### src/rtl/demux1x2_stream.sv
// 1-to-2 stream demultiplexer: each input beat goes to one of two 2-entry channel buffers.
// Optional build macro DEMUX_RR_EN: ignore s and alternate channels with a round-robin pointer.

// Handshake: a beat moves on a rising edge when valid & ready are both high; a producer
// holding valid must keep its data stable until ready, and ready never depends on the
// same-cycle ready of a downstream consumer.

module demux_chan_buf #(
  parameter int WIDTH = 8
) (
  input  logic             clk,
  input  logic             rst_n,
  input  logic             push,
  input  logic [WIDTH-1:0] push_data,
  input  logic             pop,
  output logic             valid,
  output logic [WIDTH-1:0] data,
  output logic [1:0]       level
);

  logic [WIDTH-1:0] mem [2];
  logic             rd_ptr;
  logic             wr_ptr;
  logic [1:0]       count;
  logic             wr_en;
  logic             rd_en;

  // Internal guards keep the buffer safe even if a caller misbehaves.
  assign wr_en = push && (count != 2'd2);
  assign rd_en = pop && (count != 2'd0);

  always_ff @(posedge clk or negedge rst_n) begin
    if (!rst_n) begin
      mem[0] <= '0;
      mem[1] <= '0;
      rd_ptr <= 1'b0;
      wr_ptr <= 1'b0;
      count  <= 2'd0;
    end else begin
      if (wr_en) begin
        mem[wr_ptr] <= push_data;
        wr_ptr      <= ~wr_ptr;
      end
      if (rd_en) begin
        rd_ptr <= ~rd_ptr;
      end
      case ({wr_en, rd_en})
        2'b10:   count <= count + 2'd1;
        2'b01:   count <= count - 2'd1;
        default: count <= count;
      endcase
    end
  end

  assign valid = (count != 2'd0);
  assign data  = mem[rd_ptr];
  assign level = count;

endmodule

module demux1x2_stream #(
  parameter int WIDTH = 8
) (
  input  logic             clk,
  input  logic             rst_n,
  input  logic             i_valid,
  output logic             i_ready,
  input  logic [WIDTH-1:0] i_data,
  input  logic             s,
  output logic             y0_valid,
  input  logic             y0_ready,
  output logic [WIDTH-1:0] y0_data,
  output logic             y1_valid,
  input  logic             y1_ready,
  output logic [WIDTH-1:0] y1_data,
  output logic [1:0]       y0_level,
  output logic [1:0]       y1_level
);

  logic       sel;
  logic [1:0] sel_level;
  logic       accept;
  logic       push0;
  logic       push1;
  logic       pop0;
  logic       pop1;

`ifdef DEMUX_RR_EN
  logic rr_ptr;
  logic unused_s;

  assign unused_s = s;

  // The pointer only moves on an accepted beat, so a full channel holds the turn.
  always_ff @(posedge clk or negedge rst_n) begin
    if (!rst_n) begin
      rr_ptr <= 1'b0;
    end else if (accept) begin
      rr_ptr <= ~rr_ptr;
    end
  end

  assign sel = rr_ptr;
`else
  assign sel = s;
`endif

  // Ready looks only at registered occupancy: a full channel refuses even if it pops now.
  assign sel_level = sel ? y1_level : y0_level;
  assign i_ready   = (sel_level < 2'd2);
  assign accept    = i_valid && i_ready;
  assign push0     = accept && !sel;
  assign push1     = accept && sel;
  assign pop0      = y0_valid && y0_ready;
  assign pop1      = y1_valid && y1_ready;

  demux_chan_buf #(.WIDTH(WIDTH)) u_ch0 (
    .clk       (clk),
    .rst_n     (rst_n),
    .push      (push0),
    .push_data (i_data),
    .pop       (pop0),
    .valid     (y0_valid),
    .data      (y0_data),
    .level     (y0_level)
  );

  demux_chan_buf #(.WIDTH(WIDTH)) u_ch1 (
    .clk       (clk),
    .rst_n     (rst_n),
    .push      (push1),
    .push_data (i_data),
    .pop       (pop1),
    .valid     (y1_valid),
    .data      (y1_data),
    .level     (y1_level)
  );

endmodule

### config.mk
export PLATFORM = asap7
export DESIGN_NAME = demux1x2_stream
export DESIGN_NICKNAME = d
export VERILOG_FILES = /design/src/rtl/demux1x2_stream.sv
export SDC_FILE = /design/constraint.sdc
export NUM_CORES = 1
export LEC_CHECK = 0
export ABC_AREA = 1
export BUFFER_PORTS_ARGS = -buffer_cell BUFx2_ASAP7_75t_R
export CAP_MARGIN = 40
export CORE_AREA = 1 1 8.5 8.7
export CORNER = TC
export CTS_BUF_LIST = BUFx4_ASAP7_75t_R BUFx8_ASAP7_75t_R BUFx16f_ASAP7_75t_R
export CTS_CLUSTER_SIZE = 20
export DETAILED_ROUTE_END_ITERATION = 16
export DIE_AREA = 0 0 9.5 9.7
export GPL_TIMING_DRIVEN = 0
export PLACE_DENSITY_LB_ADDON = 0.25
export SETUP_SLACK_MARGIN = 40.0
export SKIP_CTS_REPAIR_TIMING = 1
export SLEW_MARGIN = 20
export SYNTH_ARGS = -nofsm -noshare
export SYNTH_HDL_FRONTEND = slang
export SYNTH_SLANG_ARGS = --single-unit
### constraint.sdc
# times in ps, capacitances in fF
create_clock -name clk -period 268 [get_ports clk]
set_input_delay 26.8 -clock clk [delete_from_list [all_inputs] [get_ports clk]]
set_output_delay 26.8 -clock clk [all_outputs]
set_load 3 [all_outputs]
### asap7_excerpts/config.mk
# Excerpt of asap7/config.mk
# A value set with ?= is a default, which the design's own settings replace.
export DONT_USE_CELLS          = *x1p*_ASAP7* *xp*_ASAP7*
export DONT_USE_CELLS          += SDF* ICG*
export IO_PLACER_H             ?= M4
export IO_PLACER_V             ?= M5
export MIN_ROUTING_LAYER       ?= M2
export MIN_CLK_ROUTING_LAYER   ?= M4
export MAX_ROUTING_LAYER       ?= M7
### asap7_excerpts/tech.lef
# Excerpt of asap7/lef/asap7_tech_1x_201209.lef
LAYER M1
  TYPE ROUTING ;
  DIRECTION VERTICAL ;
  PITCH 0.036 ;
  WIDTH 0.018 ;
END M1
LAYER M2
  TYPE ROUTING ;
  DIRECTION HORIZONTAL ;
  WIDTH 0.018 ;
  PITCH 0.045 0.036 ;
END M2
LAYER M3
  TYPE ROUTING ;
  DIRECTION VERTICAL ;
  PITCH 0.036 ;
  WIDTH 0.018 ;
END M3
LAYER M4
  TYPE ROUTING ;
  DIRECTION HORIZONTAL ;
  PITCH 0.048 ;
  WIDTH 0.024 ;
END M4
LAYER M5
  TYPE ROUTING ;
  DIRECTION VERTICAL ;
  PITCH 0.048 ;
  WIDTH 0.024 ;
END M5
LAYER M6
  TYPE ROUTING ;
  DIRECTION HORIZONTAL ;
  PITCH 0.064 ;
  WIDTH 0.032 ;
END M6
LAYER M7
  TYPE ROUTING ;
  DIRECTION VERTICAL ;
  PITCH 0.064 ;
  WIDTH 0.032 ;
  TYPE ROUTING ;
  DIRECTION VERTICAL ;
END M7
# Excerpt of asap7/lef/asap7sc7p5t_28_R_1x_220121a.lef
SITE asap7sc7p5t
  CLASS CORE ;
  SIZE 0.054 BY 0.270 ;
END asap7sc7p5t
### asap7_excerpts/setRC.tcl
# Excerpt of asap7/setRC.tcl
# kohm/um and fF/um, for estimates until the routed wires are extracted.
set_layer_rc -layer M2 -resistance 4.62311E-02 -capacitance 1.84542E-01
set_layer_rc -layer M3 -resistance 3.63251E-02 -capacitance 1.53955E-01
set_layer_rc -layer M4 -resistance 2.03083E-02 -capacitance 1.89434E-01
set_layer_rc -layer M5 -resistance 1.93005E-02 -capacitance 1.71593E-01
set_layer_rc -layer M6 -resistance 1.18619E-02 -capacitance 1.76146E-01
set_layer_rc -layer M7 -resistance 1.25311E-02 -capacitance 1.47030E-01
set_wire_rc -signal -resistance 3.23151E-02 -capacitance 1.73323E-01
set_wire_rc -clock -resistance 5.13971E-02 -capacitance 1.44549E-01
### asap7_excerpts/cells.lib
/* Parts of the Liberty data used for synthesis and timing (excerpt, values as in the source).
   Cells: for some kinds of gate, the type with the most total area after synthesis. It also covers
   part of the worst setup path after synthesis. Some of that path's arcs have their delay table,
   with only the index points near the path's slews and loads. Of an arc's conditions, only those
   that set its delay on the path are kept. The other tables are samples, cut to their first index
   points. All files have the units and conditions of the first. Everything else is left out. */
/* asap7/lib/NLDM/asap7sc7p5t_INVBUF_RVT_TT_nldm_220122.lib.gz */
library (asap7sc7p5t_INVBUF_RVT_TT_nldm_211120) {
  delay_model : table_lookup;
  capacitive_load_unit (1,ff);
  leakage_power_unit : "1pW";
  time_unit : "1ps";
  voltage_unit : "1V";
  input_threshold_pct_fall : 50;
  input_threshold_pct_rise : 50;
  nom_temperature : 25;
  nom_voltage : 0.7;
  output_threshold_pct_fall : 50;
  output_threshold_pct_rise : 50;
  slew_lower_threshold_pct_fall : 10;
  slew_lower_threshold_pct_rise : 10;
  slew_upper_threshold_pct_fall : 90;
  slew_upper_threshold_pct_rise : 90;
  operating_conditions (PVT_0P7V_25C) {
    process : 1;
    temperature : 25;
    voltage : 0.7;
  }
  lu_table_template (delay_template_7x7_x1) {
    variable_1 : input_net_transition;
    variable_2 : total_output_net_capacitance;
  }
  cell (BUFx6f_ASAP7_75t_R) {
    area : 0.1458;
    pin (Y) {
      direction : output;
      function : "A";
      max_capacitance : 184.32;
      timing () {
        related_pin : "A";
        timing_sense : positive_unate;
        timing_type : combinational;
        cell_rise (delay_template_7x7_x1) {
          index_1 ("40, 80");
          index_2 ("2.88, 5.76, 11.52");
          values ( \
            "24.7103, 27.1907, 31.4782", \
            "31.5073, 34.1041, 38.4662" \
          );
        }
      }
    }
    pin (A) {
      direction : input;
      capacitance : 1.20287;
    }
  }
  cell (INVx5_ASAP7_75t_R) {
    area : 0.10206;
    pin (Y) {
      direction : output;
      function : "!A";
      max_capacitance : 184.32;
      timing () {
        related_pin : "A";
        timing_sense : negative_unate;
        timing_type : combinational;
        cell_fall (delay_template_7x7_x1) {
          index_1 ("20, 40, 80");
          index_2 ("2.88, 5.76");
          values ( \
            "8.99907, 11.9048", \
            "11.7272, 15.7942", \
            "15.1485, 20.7386" \
          );
        }
      }
    }
    pin (A) {
      direction : input;
      capacitance : 2.90749;
    }
  }
}
/* asap7/lib/NLDM/asap7sc7p5t_OA_RVT_TT_nldm_211120.lib.gz */
library (asap7sc7p5t_OA_RVT_TT_nldm_211120) {
  lu_table_template (delay_template_7x7_x1) {
    variable_1 : input_net_transition;
    variable_2 : total_output_net_capacitance;
  }
  cell (OAI21x1_ASAP7_75t_R) {
    area : 0.11664;
    leakage_power () {
      value : 140.085;
    }
    pin (Y) {
      direction : output;
      function : "(!A1 * !A2) + (!B)";
      max_capacitance : 46.08;
      timing () {
        related_pin : "B";
        timing_sense : negative_unate;
        timing_type : combinational;
        when : "(!A1 * A2)";
        cell_rise (delay_template_7x7_x1) {
          index_1 ("10, 20");
          index_2 ("0.72, 1.44");
          values ( \
            "7.60253, 9.22537", \
            "10.0604, 12.2765" \
          );
        }
      }
    }
    pin (A1) {
      direction : input;
      capacitance : 1.1124;
    }
    pin (A2) {
      direction : input;
      capacitance : 0.952497;
    }
    pin (B) {
      direction : input;
      capacitance : 1.25069;
    }
  }
}
/* asap7/lib/NLDM/asap7sc7p5t_SEQ_RVT_TT_nldm_220123.lib */
library (asap7sc7p5t_SEQ_RVT_TT_nldm_220123) {
  lu_table_template (delay_template_7x7) {
    variable_1 : input_net_transition;
    variable_2 : total_output_net_capacitance;
  }
  power_lut_template (passive_power_template_7x1) {
    variable_1 : input_transition_time;
  }
  cell (DFFASRHQNx1_ASAP7_75t_R) {
    area : 0.37908;
    leakage_power () {
      value : 288.555;
    }
    pin (QN) {
      direction : output;
      function : "IQN";
      max_capacitance : 46.08;
      timing () {
        related_pin : "CLK";
        timing_sense : non_unate;
        timing_type : rising_edge;
        cell_fall (delay_template_7x7) {
          index_1 ("5, 10");
          index_2 ("0.72, 1.44");
          values ( \
            "52.3163, 58.133", \
            "54.0278, 59.8579" \
          );
        }
      }
    }
    pin (CLK) {
      direction : input;
      capacitance : 0.462899;
      internal_power () {
        when : "(!D * !RESETN * !SETN * !QN)";
        rise_power (passive_power_template_7x1) {
          index_1 ("5, 10, 20");
          values ( \
            "0.267014, 0.264108, 0.259228" \
          );
        }
      }
    }
    pin (D) {
      direction : input;
      capacitance : 0.561679;
    }
    pin (RESETN) {
      direction : input;
      capacitance : 0.73979;
    }
    pin (SETN) {
      direction : input;
      capacitance : 1.07945;
    }
    ff (IQN,IQNN) {
      clear : "!SETN";
      clocked_on : "CLK";
      next_state : "!D";
      preset : "!RESETN";
    }
  }
}
/* asap7/lib/NLDM/asap7sc7p5t_SIMPLE_RVT_TT_nldm_211120.lib.gz */
library (asap7sc7p5t_SIMPLE_RVT_TT_nldm_211120) {
  lu_table_template (delay_template_7x7_x1) {
    variable_1 : input_net_transition;
    variable_2 : total_output_net_capacitance;
  }
  cell (NAND2x1_ASAP7_75t_R) {
    area : 0.08748;
    leakage_power () {
      value : 91.2355;
    }
    pin (Y) {
      direction : output;
      function : "(!A) + (!B)";
      max_capacitance : 46.08;
    }
    pin (A) {
      direction : input;
      capacitance : 0.990183;
    }
    pin (B) {
      direction : input;
      capacitance : 0.990331;
    }
  }
  cell (NAND3x2_ASAP7_75t_R) {
    area : 0.2916;
    pin (Y) {
      direction : output;
      function : "(!A) + (!B) + (!C)";
      max_capacitance : 92.16;
      timing () {
        related_pin : "A";
        timing_sense : negative_unate;
        timing_type : combinational;
        cell_rise (delay_template_7x7_x1) {
          index_1 ("10, 20");
          index_2 ("5.76, 11.52");
          values ( \
            "20.9829, 32.7412", \
            "24.4955, 36.3726" \
          );
        }
      }
    }
    pin (A) {
      direction : input;
      capacitance : 2.64384;
    }
    pin (B) {
      direction : input;
      capacitance : 2.58437;
    }
    pin (C) {
      direction : input;
      capacitance : 2.38467;
    }
  }
  cell (NOR2x1_ASAP7_75t_R) {
    area : 0.08748;
    leakage_power () {
      value : 82.0628;
    }
    pin (Y) {
      direction : output;
      function : "(!A * !B)";
      max_capacitance : 46.08;
    }
    pin (A) {
      direction : input;
      capacitance : 1.00136;
    }
    pin (B) {
      direction : input;
      capacitance : 1.01718;
    }
  }
}
# Use of the excerpt's cells after synthesis
# synth_cells_by_type
lib_cell	n	total_area_um2
DFFASRHQNx1	40	15.163
OAI21x1	22	2.566
NOR2x1	24	2.100
NAND2x1	22	1.925
BUFx6f	4	0.583
NAND3x2	2	0.583
INVx5	1	0.102
other types (18)	86	7.829
all cells	201	30.851

# Slew, load and delay along the worst setup path after synthesis
# OpenSTA, ideal clock, no wires.
# synth_launch
path_kind	register to register
launch_clk_at_ps	0.0
# synth_arcs
lib_cell	arc	edge_in_out	input_transition_ps	load_fF	cell_delay_ps
DFFASRHQNx1	CLK->QN	rise->fall	0.0	1.20	54.5
BUFx6f	A->Y	fall->fall	25.6	6.90	25.9
NAND3x2	A->Y	fall->rise	12.9	5.81	22.1
INVx5	A->Y	rise->fall	38.7	5.17	14.7
NAND2x2	B->Y	fall->rise	16.1	7.30	24.5
BUFx6f	A->Y	rise->rise	40.7	9.66	30.2
NAND2x1	B->Y	rise->fall	19.2	1.25	12.1
OAI21x1	B->Y	fall->rise	14.0	0.56	8.2
# synth_path_end
arrival_time_ps	192.3
required_ps	244.4
setup_slack_ps	52.1

==> impl_metrics.toml <==
[finish]
nets = 323
drive_gt1_share_pct = 33.5
stdcell_count = 366
synthToLayoutAreaGrowth_pct = 33.8
diodes = 0

[power]
ir_drop_uv = 4620
leakagePower_nw = 29.6
power.density_nw_per_um2 = 26700
finalPower_mw = 1.10

[critical_path]
worstReg2RegStart = "u_ch1.level[1]$_DFFE_PN0P_"
timing.critical_path.from = "u_ch0.rd_ptr$_DFFE_PN0P_"
cp_slowest_stage_delay_ps = 61
worstPathMaxFanout = 10
arrival_ps = 221
end_kind = "output pin"
crit_family = "buffers and inverters"
critPathLaunchType = "flop"
critPathSlowestCell = "DFFASRHQNx1"
required_ps = 241
critPathBufInv = 3
critical_path_class = "reg2out"
cp_cell_sequence = "BUFx6f -> BUFx12f -> NOR2x1 -> AO21x1 -> BUFx3"

[cts]
path_clk_slew_ps = 23
cts_buffers = 5
clock_latency_ps = 56
cts_buffer_depth = 2
htreeDepth = 2
root_buffer = "BUFx4"
clock-sinks = 40
cts_tree = "done"

[run_status]
violations = "hold timing"
status = "finished, violations left"

[detailed_routing]
vias = 2042
drtPass1Iterations = 2
drcViolationCount = 0
totalWireLength_um = 513
viasPerCell = 5.58
ant_nets = 0
wl_per_cell_um = 1.40
drt_iter0_drc = 26

[synthesis]
syn_avg_cell_area_sq_um = 0.153
synth_top_area_share_pct = 49.1
ys_seq_area_share_pct = 49.1
ys_types = 25
ys_warn_count = 1
syn-cell-area_sq_um = 30.9
synth_area_leader_cell = "DFFASRHQNx1"
syn_inst = 201
synth.area.top_cells = "DFFASRHQNx1 49%, OAI21x1 8.3%, NOR2x1 6.8%, NAND2x1 6.2%, AOI21x1 5.3%"
synth-seq-cells = 40

[floorplan]
die_area_sq_um = 92.2
std_cell_rows = 28
core_area_sq_um = 56.3
initial_core_util_pct = 54.8
pin_count = 37
dieHeight_um = 9.70
die_x_um = 9.50

[place]
port_buffers = 36
dp_hpwl_um = 373
gp_congestion = 0.532
place_inst = 332

[min_path]
hp-class = "in2async"

[global_route]
gr-total-overflow = 0
grt_pass1_wl_um = 822
grt_busiest_layer = "M2"
m3_usage_pct = 13.4
grtUsageTotal_pct = 7.00
grt_pass1_vias = 1830
grtUsagem2_pct = 15.3
grt_max_degree = 41
use_m4_pct = 3.51

[timing]
fin_worst_skew_ps = 3.00
max_freq_mhz = 4040
fin_setup_tns_ps = 0
hold_viol = 4
finalMaxSlewViolations = 0
post-route-period-util_pct = 92.3
whs_ps = -1.39
worst_pin_slew_ps = 173
setup_viol = 0
relSlewSlack_pct = 46.0
rsz0062_at_grt = "yes"
min_period_ps = 247

[job]
max_cap_viol_count = 0
## worst reg2reg max path: stages, from the launching register on
cell and delay [ps]:
DFFASRHQNx1 63, BUFx6f 25, NAND3x2 22, INVx5 16, NAND2x2 22, BUFx12f 29
NOR2x2 12, AOI21x1 13
## per-stage QoR
step | hold WS, ps | setup WS [ps] | utilization [%] | cell area [sq um]
CTS | -6.84 | -21.3 | 66.8 | 37.6
global route | -0.275 | 11.4 | 73.3 | 41.3
detailed placement | 56.9 | 36.3 | 65.3 | 36.8
finish | -1.39 | 20.6 | 73.3 | 41.3
global placement | 56.5 | 37.4 | 65.3 | 36.8
floorplan | 5.64 | 52.1 | - | 32.6
## state kept, by name, summed over array words and instances (netlist names)
| name | flops |
|---|---|
| u_ch1.mem | 16 |
| u_ch0.mem | 16 |
| u_ch1.wr_ptr | 1 |
| u_ch1.level | 2 |
| u_ch0.rd_ptr | 1 |
| u_ch0.level | 2 |
| u_ch1.rd_ptr | 1 |
| u_ch0.wr_ptr | 1 |
## report_power, final
group	switching [mW]	internal (mW)
sequential	0.0815	0.305
clock	0.0566	0.0481
combinational	0.280	0.329
total	0.418	0.683
## cell usage in the layout, fill, tap and decap left out, drive strengths merged
| cell | instances |
|---|---|
| XOR2 | 6 |
| AND2 | 1 |
| AND4 | 1 |
| AO21 | 17 |
| OR3 | 2 |
| DFFASRHQN | 40 |
| NOR2 | 27 |
| XNOR2 | 2 |
| NAND3 | 2 |
| TIEHI | 40 |
| AND3 | 2 |
| OAI21 | 22 |
| NAND2 | 24 |
| OA21 | 2 |
| INV | 29 |
| AOI21 | 14 |
| BUF | 79 |
## synth_stat cells, drive strengths merged
master and n:
AND2 1, AND3 2, AND4 1, AO21 17
AOI21 14, BUF 11, DFFASRHQN 40, INV 27
NAND2 24, NAND3 2, NOR2 27, OA21 2
OAI21 22, OR3 2, TIEHI 1, XNOR2 2
XOR2 6
## cells by family (layout without fill, tap and decap cells)
| family | Yosys count | after routing | synth area share, % |
|---|---|---|---|
| xor gates and xnor gates | 8 | 8 | 4.16 |
| other | 1 | 40 | 0.142 |
| DFF | 40 | 40 | 49.1 |
| AOI/OAI and AO/OA | 55 | 55 | 19.1 |
| buffers and inverters | 38 | 108 | 8.41 |
| and+or+nand+nor | 59 | 59 | 19.0 |
## worst paths after layout
| kind | end | slack (ps) | cells after the start |
|---|---|---|---|
| setup reg to reg | u_ch1.mem[11]$_DFFE_PN0P_ | 49 | 7 |
| hold / removal | u_ch1.mem[5]$_DFFE_PN0P_ | -1 | 1 |
| min in group clk | u_ch0.mem[13]$_DFFE_PN0P_ | 11 | 4 |
| max in group asynchronous | u_ch0.level[0]$_DFFE_PN0P_ | 232 | 1 |
| hold reg to reg | u_ch0.mem[14]$_DFFE_PN0P_ | 56 | 1 |
| setup / recovery | y0_data[5] | 21 | 5 |
## metal layers
| layer | wire (um) | share of wire (%) | vias to the layer above |
|---|---|---|---|
| M6 | 0 | 0 | 0 |
| M7 | 0 | 0 | - |
| M3 | 259 | 50 | 107 |
| M4 | 55 | 11 | 26 |
| M2 | 179 | 35 | 1108 |
| M5 | 19 | 3.7 | 0 |
| M1 | - | - | 801 |
## final cells by class
cell class | count | area, sq um
Buffer | 11 | 1.90
Clock buffer | 6 | 0.685
Clock inverter | 2 | 0.117
Fill cell | 299 | 15.1
Inverter | 27 | 1.25
Multi-Input combinational cell | 122 | 13.3
Sequential cell | 40 | 15.2
Tap cell | 56 | 1.63
Tie cell | 40 | 1.75
Timing Repair Buffer | 62 | 5.50
Note: power is estimated with default switching activity, not from simulation.
